[src/rtl/basys3_io_pkg.sv]
// Package: basys3_io_pkg
// Board-level constants shared by the Basys3 switch and LED blocks, plus the
// state type of the switch snapshot channel.
//   SW_WIDTH         number of slide switches on the board
//   CLK_HZ           system clock frequency
//   DEBOUNCE_MS      time a switch level must stay stable before it is accepted
//   DEBOUNCE_CYCLES  DEBOUNCE_MS expressed in clock cycles
//   DEBOUNCE_CNT_W   smallest counter width that can reach DEBOUNCE_CYCLES
package basys3_io_pkg;

  localparam int SW_WIDTH        = 16;
  localparam int CLK_HZ          = 100_000_000;
  localparam int DEBOUNCE_MS     = 10;
  localparam int DEBOUNCE_CYCLES = (CLK_HZ / 1000) * DEBOUNCE_MS;
  localparam int DEBOUNCE_CNT_W  = $clog2(DEBOUNCE_CYCLES + 1);

  // Snapshot channel: either nothing to offer, or one word waiting for the consumer.
  typedef enum logic {
    EVT_IDLE    = 1'b0,
    EVT_PENDING = 1'b1
  } evt_state_t;

endpackage

[src/rtl/sw_debounce_bit.sv]
// Module: sw_debounce_bit
// One switch bit: 2-FF synchroniser, stability counter, clean level and
// registered rise/fall pulses.
// Ports:
//   clk       in   system clock
//   rst       in   synchronous, active-high reset
//   sw_raw    in   asynchronous switch pin
//   sw_clean  out  debounced level
//   sw_rise   out  1-cycle pulse in the cycle sw_clean first shows 1
//   sw_fall   out  1-cycle pulse in the cycle sw_clean first shows 0
//   sw_upd    out  combinational: sw_clean takes a new value at the coming edge
module sw_debounce_bit #(
  parameter int DEBOUNCE_CYCLES = basys3_io_pkg::DEBOUNCE_CYCLES,
  parameter int CNT_W           = basys3_io_pkg::DEBOUNCE_CNT_W
) (
  input  logic clk,
  input  logic rst,
  input  logic sw_raw,
  output logic sw_clean,
  output logic sw_rise,
  output logic sw_fall,
  output logic sw_upd
);

  localparam logic [CNT_W-1:0] CNT_TERM = CNT_W'(DEBOUNCE_CYCLES - 1);

  logic             sync_meta;
  logic             sw_sync;
  logic [CNT_W-1:0] cnt;

  // The counter has seen DEBOUNCE_CYCLES-1 differing cycles already; one more
  // differing cycle makes the new level official.
  assign sw_upd = (sw_sync != sw_clean) && (cnt == CNT_TERM);

  // NOTE: every register here uses <= so all of them sample the values from
  // before the edge; a blocking = would let sw_sync ripple through in one cycle.
  always_ff @(posedge clk) begin
    if (rst) begin
      sync_meta <= 1'b0;
      sw_sync   <= 1'b0;
      cnt       <= '0;
      sw_clean  <= 1'b0;
      sw_rise   <= 1'b0;
      sw_fall   <= 1'b0;
    end else begin
      sync_meta <= sw_raw;
      sw_sync   <= sync_meta;
      sw_rise   <= 1'b0;
      sw_fall   <= 1'b0;
      if (sw_sync == sw_clean) begin
        // Level agrees with the clean value (or a glitch went away): restart.
        cnt <= '0;
      end else if (sw_upd) begin
        sw_clean <= sw_sync;
        cnt      <= '0;
        sw_rise  <= sw_sync;
        sw_fall  <= ~sw_sync;
      end else begin
        cnt <= cnt + CNT_W'(1);
      end
    end
  end

endmodule

[src/rtl/sw_debounce_reader.sv]
// Module: sw_debounce_reader
// Conditions the board slide switches: per-bit synchronise and debounce, clean
// levels with rise/fall pulses, and a valid/ready snapshot event for every
// change of the clean word (newest word wins, overflow flag if one was lost).
// Ports:
//   clk           in   system clock
//   rst           in   synchronous, active-high reset
//   sw_raw        in   [WIDTH] asynchronous switch pins
//   sw_clean      out  [WIDTH] debounced switch levels
//   sw_rise       out  [WIDTH] 1-cycle pulse per bit on clean 0->1
//   sw_fall       out  [WIDTH] 1-cycle pulse per bit on clean 1->0
//   evt_valid     out  snapshot event pending
//   evt_ready     in   consumer takes the event when evt_valid & evt_ready
//   evt_data      out  [WIDTH] sw_clean snapshot of the pending event
//   evt_overflow  out  an event was overwritten before it was accepted (sticky)
module sw_debounce_reader #(
  parameter int WIDTH           = basys3_io_pkg::SW_WIDTH,
  parameter int DEBOUNCE_CYCLES = basys3_io_pkg::DEBOUNCE_CYCLES,
  parameter int CNT_W           = basys3_io_pkg::DEBOUNCE_CNT_W
) (
  input  logic             clk,
  input  logic             rst,
  input  logic [WIDTH-1:0] sw_raw,
  output logic [WIDTH-1:0] sw_clean,
  output logic [WIDTH-1:0] sw_rise,
  output logic [WIDTH-1:0] sw_fall,
  output logic             evt_valid,
  input  logic             evt_ready,
  output logic [WIDTH-1:0] evt_data,
  output logic             evt_overflow
);

  import basys3_io_pkg::*;

  logic [WIDTH-1:0] sw_upd;
  logic [WIDTH-1:0] clean_next;
  logic             chg;
  logic             accept;
  evt_state_t       state_q;
  evt_state_t       state_d;

  for (genvar i = 0; i < WIDTH; i++) begin : g_bit
    sw_debounce_bit #(
      .DEBOUNCE_CYCLES (DEBOUNCE_CYCLES),
      .CNT_W           (CNT_W)
    ) u_bit (
      .clk      (clk),
      .rst      (rst),
      .sw_raw   (sw_raw[i]),
      .sw_clean (sw_clean[i]),
      .sw_rise  (sw_rise[i]),
      .sw_fall  (sw_fall[i]),
      .sw_upd   (sw_upd[i])
    );
  end

  // The event must carry the word sw_clean is about to show, so it is built
  // from the per-bit update strobes rather than waiting a cycle for sw_clean.
  assign chg        = |sw_upd;
  assign clean_next = sw_clean ^ sw_upd;
  assign accept     = evt_valid & evt_ready;

  // State register
  always_ff @(posedge clk) begin
    if (rst) state_q <= EVT_IDLE;
    else     state_q <= state_d;
  end

  // Next state: a change always leaves something to offer; only an accept
  // with no concurrent change empties the channel.
  // NOTE: state_d is given a default before the case so no path leaves it
  // unassigned, which would otherwise infer a latch.
  always_comb begin
    state_d = state_q;
    unique case (state_q)
      EVT_IDLE:    if (chg)            state_d = EVT_PENDING;
      EVT_PENDING: if (accept && !chg) state_d = EVT_IDLE;
      default:                         state_d = EVT_IDLE;
    endcase
  end

  // Outputs
  always_comb begin
    evt_valid = (state_q == EVT_PENDING);
  end

  // Snapshot word and overflow flag. A change always overwrites the snapshot
  // (newest wins); overflow records that a pending word was dropped unseen.
  always_ff @(posedge clk) begin
    if (rst) begin
      evt_data     <= '0;
      evt_overflow <= 1'b0;
    end else begin
      if (chg) evt_data <= clean_next;
      if (evt_valid) begin
        if (accept)   evt_overflow <= 1'b0;
        else if (chg) evt_overflow <= 1'b1;
      end
    end
  end

endmodule

[config.mk]
export PLATFORM = asap7
export DESIGN_NAME = sw_debounce_reader
export DESIGN_NICKNAME = d
export VERILOG_FILES = /design/src/rtl/basys3_io_pkg.sv /design/src/rtl/sw_debounce_bit.sv /design/src/rtl/sw_debounce_reader.sv
export SDC_FILE = /design/constraint.sdc
export NUM_CORES = 1
export LEC_CHECK = 0
export ABC_AREA = 1
export BUFFER_PORTS_ARGS = -buffer_cell BUFx2_ASAP7_75t_R
export CAP_MARGIN = 20
export CORE_MARGIN = 3
export CORE_UTILIZATION = 30
export CORNER = TC
export DETAILED_ROUTE_END_ITERATION = 12
export SLEW_MARGIN = 30
export SYNTH_ARGS = -nofsm -noshare
export SYNTH_HDL_FRONTEND = slang
export SYNTH_SLANG_ARGS = --single-unit
[constraint.sdc]
# times in ps, capacitances in fF
create_clock -name clk -period 540 [get_ports clk]
set_input_delay 81 -clock clk [delete_from_list [all_inputs] [get_ports clk]]
set_output_delay 81 -clock clk [all_outputs]
set_load 10 [all_outputs]
[Word-level counts from Yosys, hierarchy flattened]
Cells that the tools add are included.
Widths: inputs -> output; s select.
Storage, ports and cells
  output and inout port bits: 66
  bits in registers: 418
Operators by class
  reduce and logical (&&, ||, !) cells: 69
  bitwise operators: 51
  equality and inequality tests: 48
  add/subtract/negate cells: 16
  mux-type cells: 5
Operators by type and width (number)
  $add 20x1->20 const B: 16
  $eq 20x20->1 const B: 16
  $reduce_or 3->1: 32
  $not 1->1: 49
  $reduce_and 2->1: 17
  $logic_and 1x1->1: 17
  $eq 1x1->1: 16
  $ne 1x1->1: 16
  $reduce_or 16->1: 1
  $xor 16x16->16: 1
  $mux 1: 4
  $pmux 1 s2: 1
  $reduce_bool 2->1: 1
  $and 1x1->1: 1
  $logic_not 1->1: 1

[Depth between registers and ports, before layout]
Gate-level depths: netlist (run 1).
  depth after elaboration: 7
  mapped depth: 13
  gate-level depth less buffers: 12

[By module]
From an unflattened synthesis (run 1), not the netlist that was laid out.
Second synthesis, totals
  cell total of the unflattened synthesis: 3129
  area, all modules: 422.470 µm²
By module, submodules not included
  sw_debounce_bit at g_bit[0].u_bit ...: area each 25.238 µm², times used 15, cells each 187
  sw_debounce_bit at g_bit[9].u_bit: area each 24.801 µm², times used 1, cells each 192
  sw_debounce_reader: area each 19.100 µm², times used 1, cells each 132

[Worst setup path after synthesis (run 1)]
Ideal clock, no wire load.
  path type: flip-flop to flip-flop
  start: register g_bit[3].u_bit.cnt[0]
  end: register g_bit[3].u_bit.cnt[16]
  cell stages (with the launch flop): 11
  slack: 235.0 ps
  buffers on the path: 0
  arrival time: 284.3 ps
  library setup time: 20.7 ps
  clock period less this slack: 305.0 ps
  path through: DFFHQNx1 NOR2x2 NAND2x2 NOR2x2 AND2x4 NAND2x2 NOR2x2 NAND3x2 NOR2x2 XOR2x2 NOR2x1
Between the ends
  word-level cells in the longest chain between the ends: 3
RTL lines
  start, declared: line sw_debounce_bit.sv:29  | logic [CNT_W-1:0] cnt;
  start signal, assigned: line sw_debounce_bit.sv:59  | cnt <= cnt + CNT_W'(1);
  parallel branches: the longest is 3 deep, another holds $add 20x1->20
Parallel ways; which one is timed is not known.
A chain may end at the register's enable or synchronous reset.

[Final worst setup path (run 1)]
  start: register g_bit[0].u_bit.cnt[15]
  end: register g_bit[0].u_bit.cnt[9]
Between the ends
  word-level cells in the longest chain between the ends: 3
RTL lines
  start, declared: line sw_debounce_bit.sv:29
  start signal, assigned: line sw_debounce_bit.sv:59
  $eq 20x20->1: line sw_debounce_bit.sv:33  | assign sw_upd = (sw_sync != sw_clean) && (cnt == CNT_TERM);
  $logic_and 1x1->1: line sw_debounce_bit.sv:33
  $reduce_or 3->1 (no source line)
No other way between the ends.

==> results of run 1 <==
-- metal layers --
layer,track usage,share of wire,vias up
M2,0.1094,0.46,10100
M7,0,0,-
M5,0.007368,0.024,0
M3,0.08445,0.46,388
M4,0.01052,0.054,81
M6,0,0,0
M1,-,-,8213
-- worst paths after layout --
path / from / endpoint / slack, ps / cells after the start
hold reg to reg: g_bit[9].u_bit.sync_meta / g_bit[9].u_bit.sw_sync / 44 / 1
setup / recovery: g_bit[0].u_bit.cnt[15] / g_bit[0].u_bit.cnt[9] / 180 / 10
hold / removal: evt_ready / evt_overflow / 14 / 3
setup reg to reg: g_bit[0].u_bit.cnt[15] / g_bit[0].u_bit.cnt[9] / 180 / 10
-- area by class of cell --
cell class	instances	area, sq um
Fill cell	4824	705.0
Multi-Input combinational cell	1702	168.4
Sequential cell	418	121.9
Inverter	412	18.15
Clock buffer	37	9.929
Tap cell	298	8.690
Timing Repair Buffer	104	7.698
Clock inverter	9	1.254
-- power breakdown --
group	internal (W)	switching, W	leakage, nW
clock	0.000394	0.000341	16.5
combinational	0.0000126	0.0000192	186
sequential	0.000921	0.00000362	91.6
total	0.00133	0.000364	294
-- cell usage in the layout, fill, tap and decap left out, types with 36 or more instances in the layout --
cell        n
BUFx2     101
DFFHQNx1  418
NOR2x2     36
AND2x2    160
OAI21x1    57
AOI21x1    74
INVx1     403
OA21x2     41
AO21x1     93
AND3x1    246
OR3x1      42
NOR2x1    334
NAND3x1    70
NAND2x1   397
-- stage by stage --
stage               hold slack, ps    util
detailed placement           49.15  0.3109
global placement             49.17  0.3109
global route                 8.933  0.3227
CTS                         0.1222  0.3227
finish                       14.18  0.3227
floorplan                    48.05       -
-- sequential cells by signal (all words and copies together), names as in the netlist --
signal	cells
g_bit.u_bit.sw_rise	16
evt_data	16
g_bit.u_bit.sw_fall	16
g_bit.u_bit.sync_meta	16
g_bit.u_bit.sw_clean	16
evt_overflow	1
g_bit.u_bit.cnt	320
g_bit.u_bit.sw_sync	16
evt_valid	1
-- kinds of logic after synthesis --
group,after synthesis
buffers and inverters,500
AO/OA/AOI/OAI,275
AND/OR/NAND/NOR,1397
XOR/XNOR,30
flip-flops,418
-- synthesized netlist by cell type --
| cell type | instances |
|---|---|
| XOR2x2 | 23 |
| AND2x2 | 160 |
| BUFx2 | 71 |
| NAND3x2 | 3 |
| INVx2 | 8 |
| OAI21x1 | 57 |
| NOR2x2 | 36 |
| DFFHQNx1 | 418 |
| BUFx4f | 1 |
| NAND3x1 | 70 |
| OR2x2 | 13 |
| BUFx6f | 7 |
| AND4x1 | 24 |
| AOI211x1 | 3 |
| AND2x4 | 4 |
| INVx1 | 404 |
| NOR2x1 | 334 |
| AND3x1 | 246 |
| NAND2x1 | 397 |
| BUFx12f | 3 |
| AO21x1 | 93 |
| AOI21x1 | 74 |
| OA211x2 | 7 |
| AND3x4 | 5 |
| OR4x1 | 10 |
| AND3x2 | 3 |
| OR3x1 | 42 |
| BUFx3 | 6 |
| NOR3x1 | 26 |
| OA21x2 | 41 |
| NAND2x2 | 22 |
| XNOR2x2 | 7 |
| OR5x1 | 1 |
| AND4x2 | 1 |
-- worst reg2reg max path: stages (launching register included) --
cell	delay (ps)
DFFHQNx1	71
INVx1	20
NOR2x1	14
NAND2x1	16
NOR2x1	17
NAND2x2	19
NOR2x2	18
NOR2x1	60
INVx1	61
AO21x1	36
AOI21x1	13
==> impl_metrics.json, run 1 <==
{
  "die_area_sq_um": 1479,
  "synth_cells": 2620,
  "gr-total-overflow": 0,
  "stdcell_area_sq_um": 336.0,
  "finClkSkew_ps": 13.88,
  "wl_m3_microns": 2530,
  "drtPass1Iterations": 3,
  "yosys.area.top_type_share": 0.3857,
  "total_power_w": 0.001692,
  "setup_slack_ps": 180.3,
  "gp_congestion": 0.5433,
  "cp_data_required_time_ps": 622,
  "drc": 0,
  "clockBufferDepth": 3,
  "layout_min_cycle_time_ps": 359.7,
  "clkLatencyLatePin_ps": 101,
  "cp_max_fo": 15,
  "cts_setup_buffers": 0,
  "worst_path_largest_cell_delay_ps": 71,
  "setup_tns_ps": 0,
  "crit_top_cell": "NOR2x1",
  "cts_sinks": 418,
  "crit_slowest_cell": "DFFHQNx1",
  "syn_nets": 2639,
  "period_share": 0.6660,
  "rows": 119,
  "ys_top_cells_by_area": "DFFHQNx1 (39%), NAND2x1 (11%), NOR2x1 (9.2%)",
  "power.density_nw_per_um2": 5035,
  "cts_max_level": 1,
  "num_vias": 18780,
  "setup_viol": 0,
  "die_h_microns": 38.46,
  "wl_m2_microns": 2541,
  "cts-resized-gates": 0,
  "rsz0062_at_grt": "no",
  "n_antenna_cell": 0,
  "hp-class": "input port to flip-flop",
  "fp.dieW_microns": 38.46,
  "dp_slack_ps": 155.2,
  "cp_num_buf_inv": 2,
  "path_delay_family": "simple AND/OR/NAND/NOR gates",
  "initial_utilization": 0.3036,
  "grt_pass1_vias": 17420,
  "grt_max_degree": 35,
  "critPathKind": "flip-flop to flip-flop",
  "syn_to_final_growth_pct": 6.316,
  "hpwl_microns": 4254,
  "groute.usage.overall": 0.04369,
  "hold_buffers": 15,
  "cts_buffers": 25,
  "slew_viol_final": 0,
  "max_freq_mhz": 2780,
  "ir_drop_v": 0.003498,
  "ys_ff_latch": 418,
  "placedCellCount": 2918,
  "synth_area_sq_um": 316.0,
  "fin_cells": 2980,
  "synth_fa_ha_area_frac": 0,
  "wire_per_inst_microns": 1.846,
  "synth_comb_area_leader": "simple AND/OR/NAND/NOR gates",
  "synth_compound_area_frac": 0.09158,
  "worstPathArrival_ps": 442,
  "cts-root-buf": "BUFx8",
  "cap_viol_max_count": 0,
  "wl_m4_microns": 298,
  "crit_path_cell_trace": "INVx1, NOR2x1, NAND2x1, NOR2x1, NAND2x2, NOR2x2, NOR2x1, INVx1, AO21x1, AOI21x1",
  "hold_viol_final": 0,
  "relSlewSlack": 0.3600,
  "status": "finished clean",
  "worst_pin_slew_ps": 204.8,
  "synth.avg_cell_area_sq_um": 0.1206,
  "clk_pin_slew_worst_paths_ps": 16,
  "pin_count": 85,
  "drive_above_1_share": 0.1805,
  "synth_xor_area_frac": 0.01522,
  "yosysSeqAreaShare": 0.3857,
  "core_region_area_sq_um": 1041,
  "synth_top_area_cell": "DFFHQNx1",
  "drt_iter0_drc": 282,
  "grt_pass1_wl_microns": 8684,
  "placed_cell_area_sq_um": 323.6,
  "yosysWarningCount": 1,
  "yosysUniqueCellTypes": 34,
  "vias_per_cell": 6.303,
  "worst_setup_path_start_kind": "flip-flop",
  "yosys.area_share.simple": 0.4260,
  "cts_tree": "done",
  "cellLeakagePower_nw": 293.9,
  "detail-route-antenna-nets": 0,
  "routed_wirelength_microns": 5502,
  "io_buffer_count": 84,
  "endpoint_kind": "flip-flop",
  "layout.nets": 2682
}
(Power assumes the default switching activity.)
==> inputs of run 2 (changes only) <==
- clock period: 540 -> 295 ps (I/O delays scaled with it)
==> impl_metrics.json, run 2 (synthesis gave the netlist of run 1 again) <==
{
  "min_delay_path_depth": 5,
  "worstPathArrival_ps": 371,
  "n_antenna_cell": 0,
  "largest_reg_flops": 320,
  "layout.nets": 3135,
  "fp.dieW_microns": 38.46,
  "layout_min_cycle_time_ps": 296.4,
  "r2r_cells": 10,
  "layout_common_cells": "DFFHQNx1 (418), INVx1 (390), NAND2x1 (390)",
  "routed_wirelength_microns": 5886,
  "max_freq_mhz": 3374,
  "num_vias": 20840,
  "gp_congestion": 0.5494,
  "cellLeakagePower_nw": 391.2,
  "worst_setup_path_start_kind": "flip-flop",
  "rsz0062_at_grt": "yes",
  "cts-root-buf": "BUFx8",
  "setup_viol": 7,
  "wl_m4_microns": 325,
  "cap_viol_max_count": 0,
  "finClkSkew_ps": 12.57,
  "die_h_microns": 38.46,
  "clkLatencyLatePin_ps": 101,
  "io_buffer_count": 84,
  "regMostFlops": "g_bit.u_bit.cnt",
  "clockBufferDepth": 3,
  "period_share": 1.005,
  "min_to": "evt_overflow",
  "grt_pass1_vias": 19770,
  "endpoint_kind": "flip-flop",
  "cts_max_level": 1,
  "fin_cells": 3432,
  "wl_m2_microns": 2619,
  "cp_data_required_time_ps": 369,
  "hp-class": "input port to flip-flop",
  "drtPass1Iterations": 4,
  "drc": 0,
  "cp_max_fo": 6,
  "clk_pin_slew_worst_paths_ps": 21,
  "worst_pin_slew_ps": 128.6,
  "grt_max_degree": 35,
  "hold_start": "evt_ready",
  "cts_buffers": 26,
  "wire_per_inst_microns": 1.715,
  "grt_pass1_wl_microns": 9455,
  "detail-route-antenna-nets": 0,
  "wl_m3_microns": 2836,
  "violations": "setup timing",
  "hpwl_microns": 4636,
  "ir_drop_v": 0.004705,
  "slew_viol_final": 0,
  "setup_slack_ps": -1.421,
  "final_common_cell": "DFFHQNx1",
  "power.density_nw_per_um2": 8305,
  "n_fill_cell": 4983,
  "relSlewSlack": 0.5981,
  "rows": 119,
  "vias_per_cell": 6.072,
  "r2r_start": "g_bit[15].u_bit.cnt[0]",
  "die_area_sq_um": 1479,
  "cts_tree": "done",
  "drt_iter0_drc": 290,
  "core_region_area_sq_um": 1041,
  "initial_utilization": 0.3036,
  "r2r_end": "evt_data[5]",
  "placedCellCount": 3279,
  "hold_viol_final": 0,
  "critPathKind": "flip-flop to flip-flop",
  "dp_slack_ps": -8.041,
  "pin_count": 85,
  "cts_sinks": 418,
  "r2r_slack_ps": -1,
  "gr-total-overflow": 0,
  "final_core_util": 0.3648,
  "status": "finished with violations",
  "drive_above_1_share": 0.3121,
  "groute.usage.overall": 0.04724,
  "syn_to_final_growth_pct": 20.18
}
==> run 2: cell count changes in the layout (fill, tap and decap cells not counted), sizes merged <==
| cell | change |
|---|---|
| INV | +1 |
| CKINVDC | -1 |
| BUF | +452 |
==> run 2: layout make-up <==
type                    instances  area [sq um]  share of cell area
inverters                     412         18.34             0.04829
clock buffers                  37         10.34             0.02722
clock inverters                 9         1.006            0.002649
repair buffers                556         48.49              0.1277
multi-input cells            1702         171.1              0.4504
well taps                     298         8.690             0.02288
flip-flops and latches        418         121.9              0.3209
==> run 2: power by group <==
group | switching (W) | internal, W | total (W)
registers | 0.00000580 | 0.00169 | 0.00169
logic | 0.0000404 | 0.0000371 | 0.0000777
clock network | 0.000627 | 0.000756 | 0.00138
==> run 2: worst max path at each step <==
stage	depth (start not counted)	to	startpoint
after floorplan	10	g_bit[3].u_bit.cnt[16]	g_bit[3].u_bit.cnt[0]
after global placement	10	evt_valid	g_bit[4].u_bit.cnt[1]
after detailed placement	10	evt_valid	g_bit[4].u_bit.cnt[1]
after CTS	11	evt_data[11]	g_bit[6].u_bit.cnt[1]
after global routing	11	evt_data[2]	g_bit[13].u_bit.cnt[19]
final	10	evt_data[5]	g_bit[15].u_bit.cnt[0]
==> run 2: repair_timing <==
action	in CTS	in global routing
pin swaps	22	45
gates resized for setup	13	32
hold buffers	51	0
cloned	1	0
endpoints found under the setup margin	27	78
hold endpoints to repair	24	0
setup buffers	25	30
==> run 2: stage by stage <==
step | cell area [sq um] | setup TNS [ps] | hold slack (ps) | total power (W)
finish | 379.8 | -4.387 | 11.75 | 0.003155
global route | 379.8 | -292.1 | 7.936 | 0.003234
CTS | 376.1 | -76.36 | 6.442 | 0.003187
detailed placement | 358.2 | -80.06 | 49.11 | 0.001816
global placement | 358.2 | -54.01 | 48.93 | 0.001816
floorplan | 317.6 | -94.61 | 48.05 | 0.001796
==> run 2: critical path, stage by stage, from the launching register on <==
cell and delay (ps):
DFFHQNx1 64, NOR2x2 18, AND3x4 30, NAND2x1 22
NOR3x1 27, NOR2x2 18, NAND2x2 11, NOR2x2 23
BUFx6f 29, NAND3x2 11, AOI21x1 11
==> run 2: per-layer routing <==
layer | share of wire | track usage
M7 | 0 | 0
M6 | 0 | 0
M5 | 0.018 | 0.006153
M4 | 0.055 | 0.01078
M3 | 0.48 | 0.09744
M2 | 0.44 | 0.1133
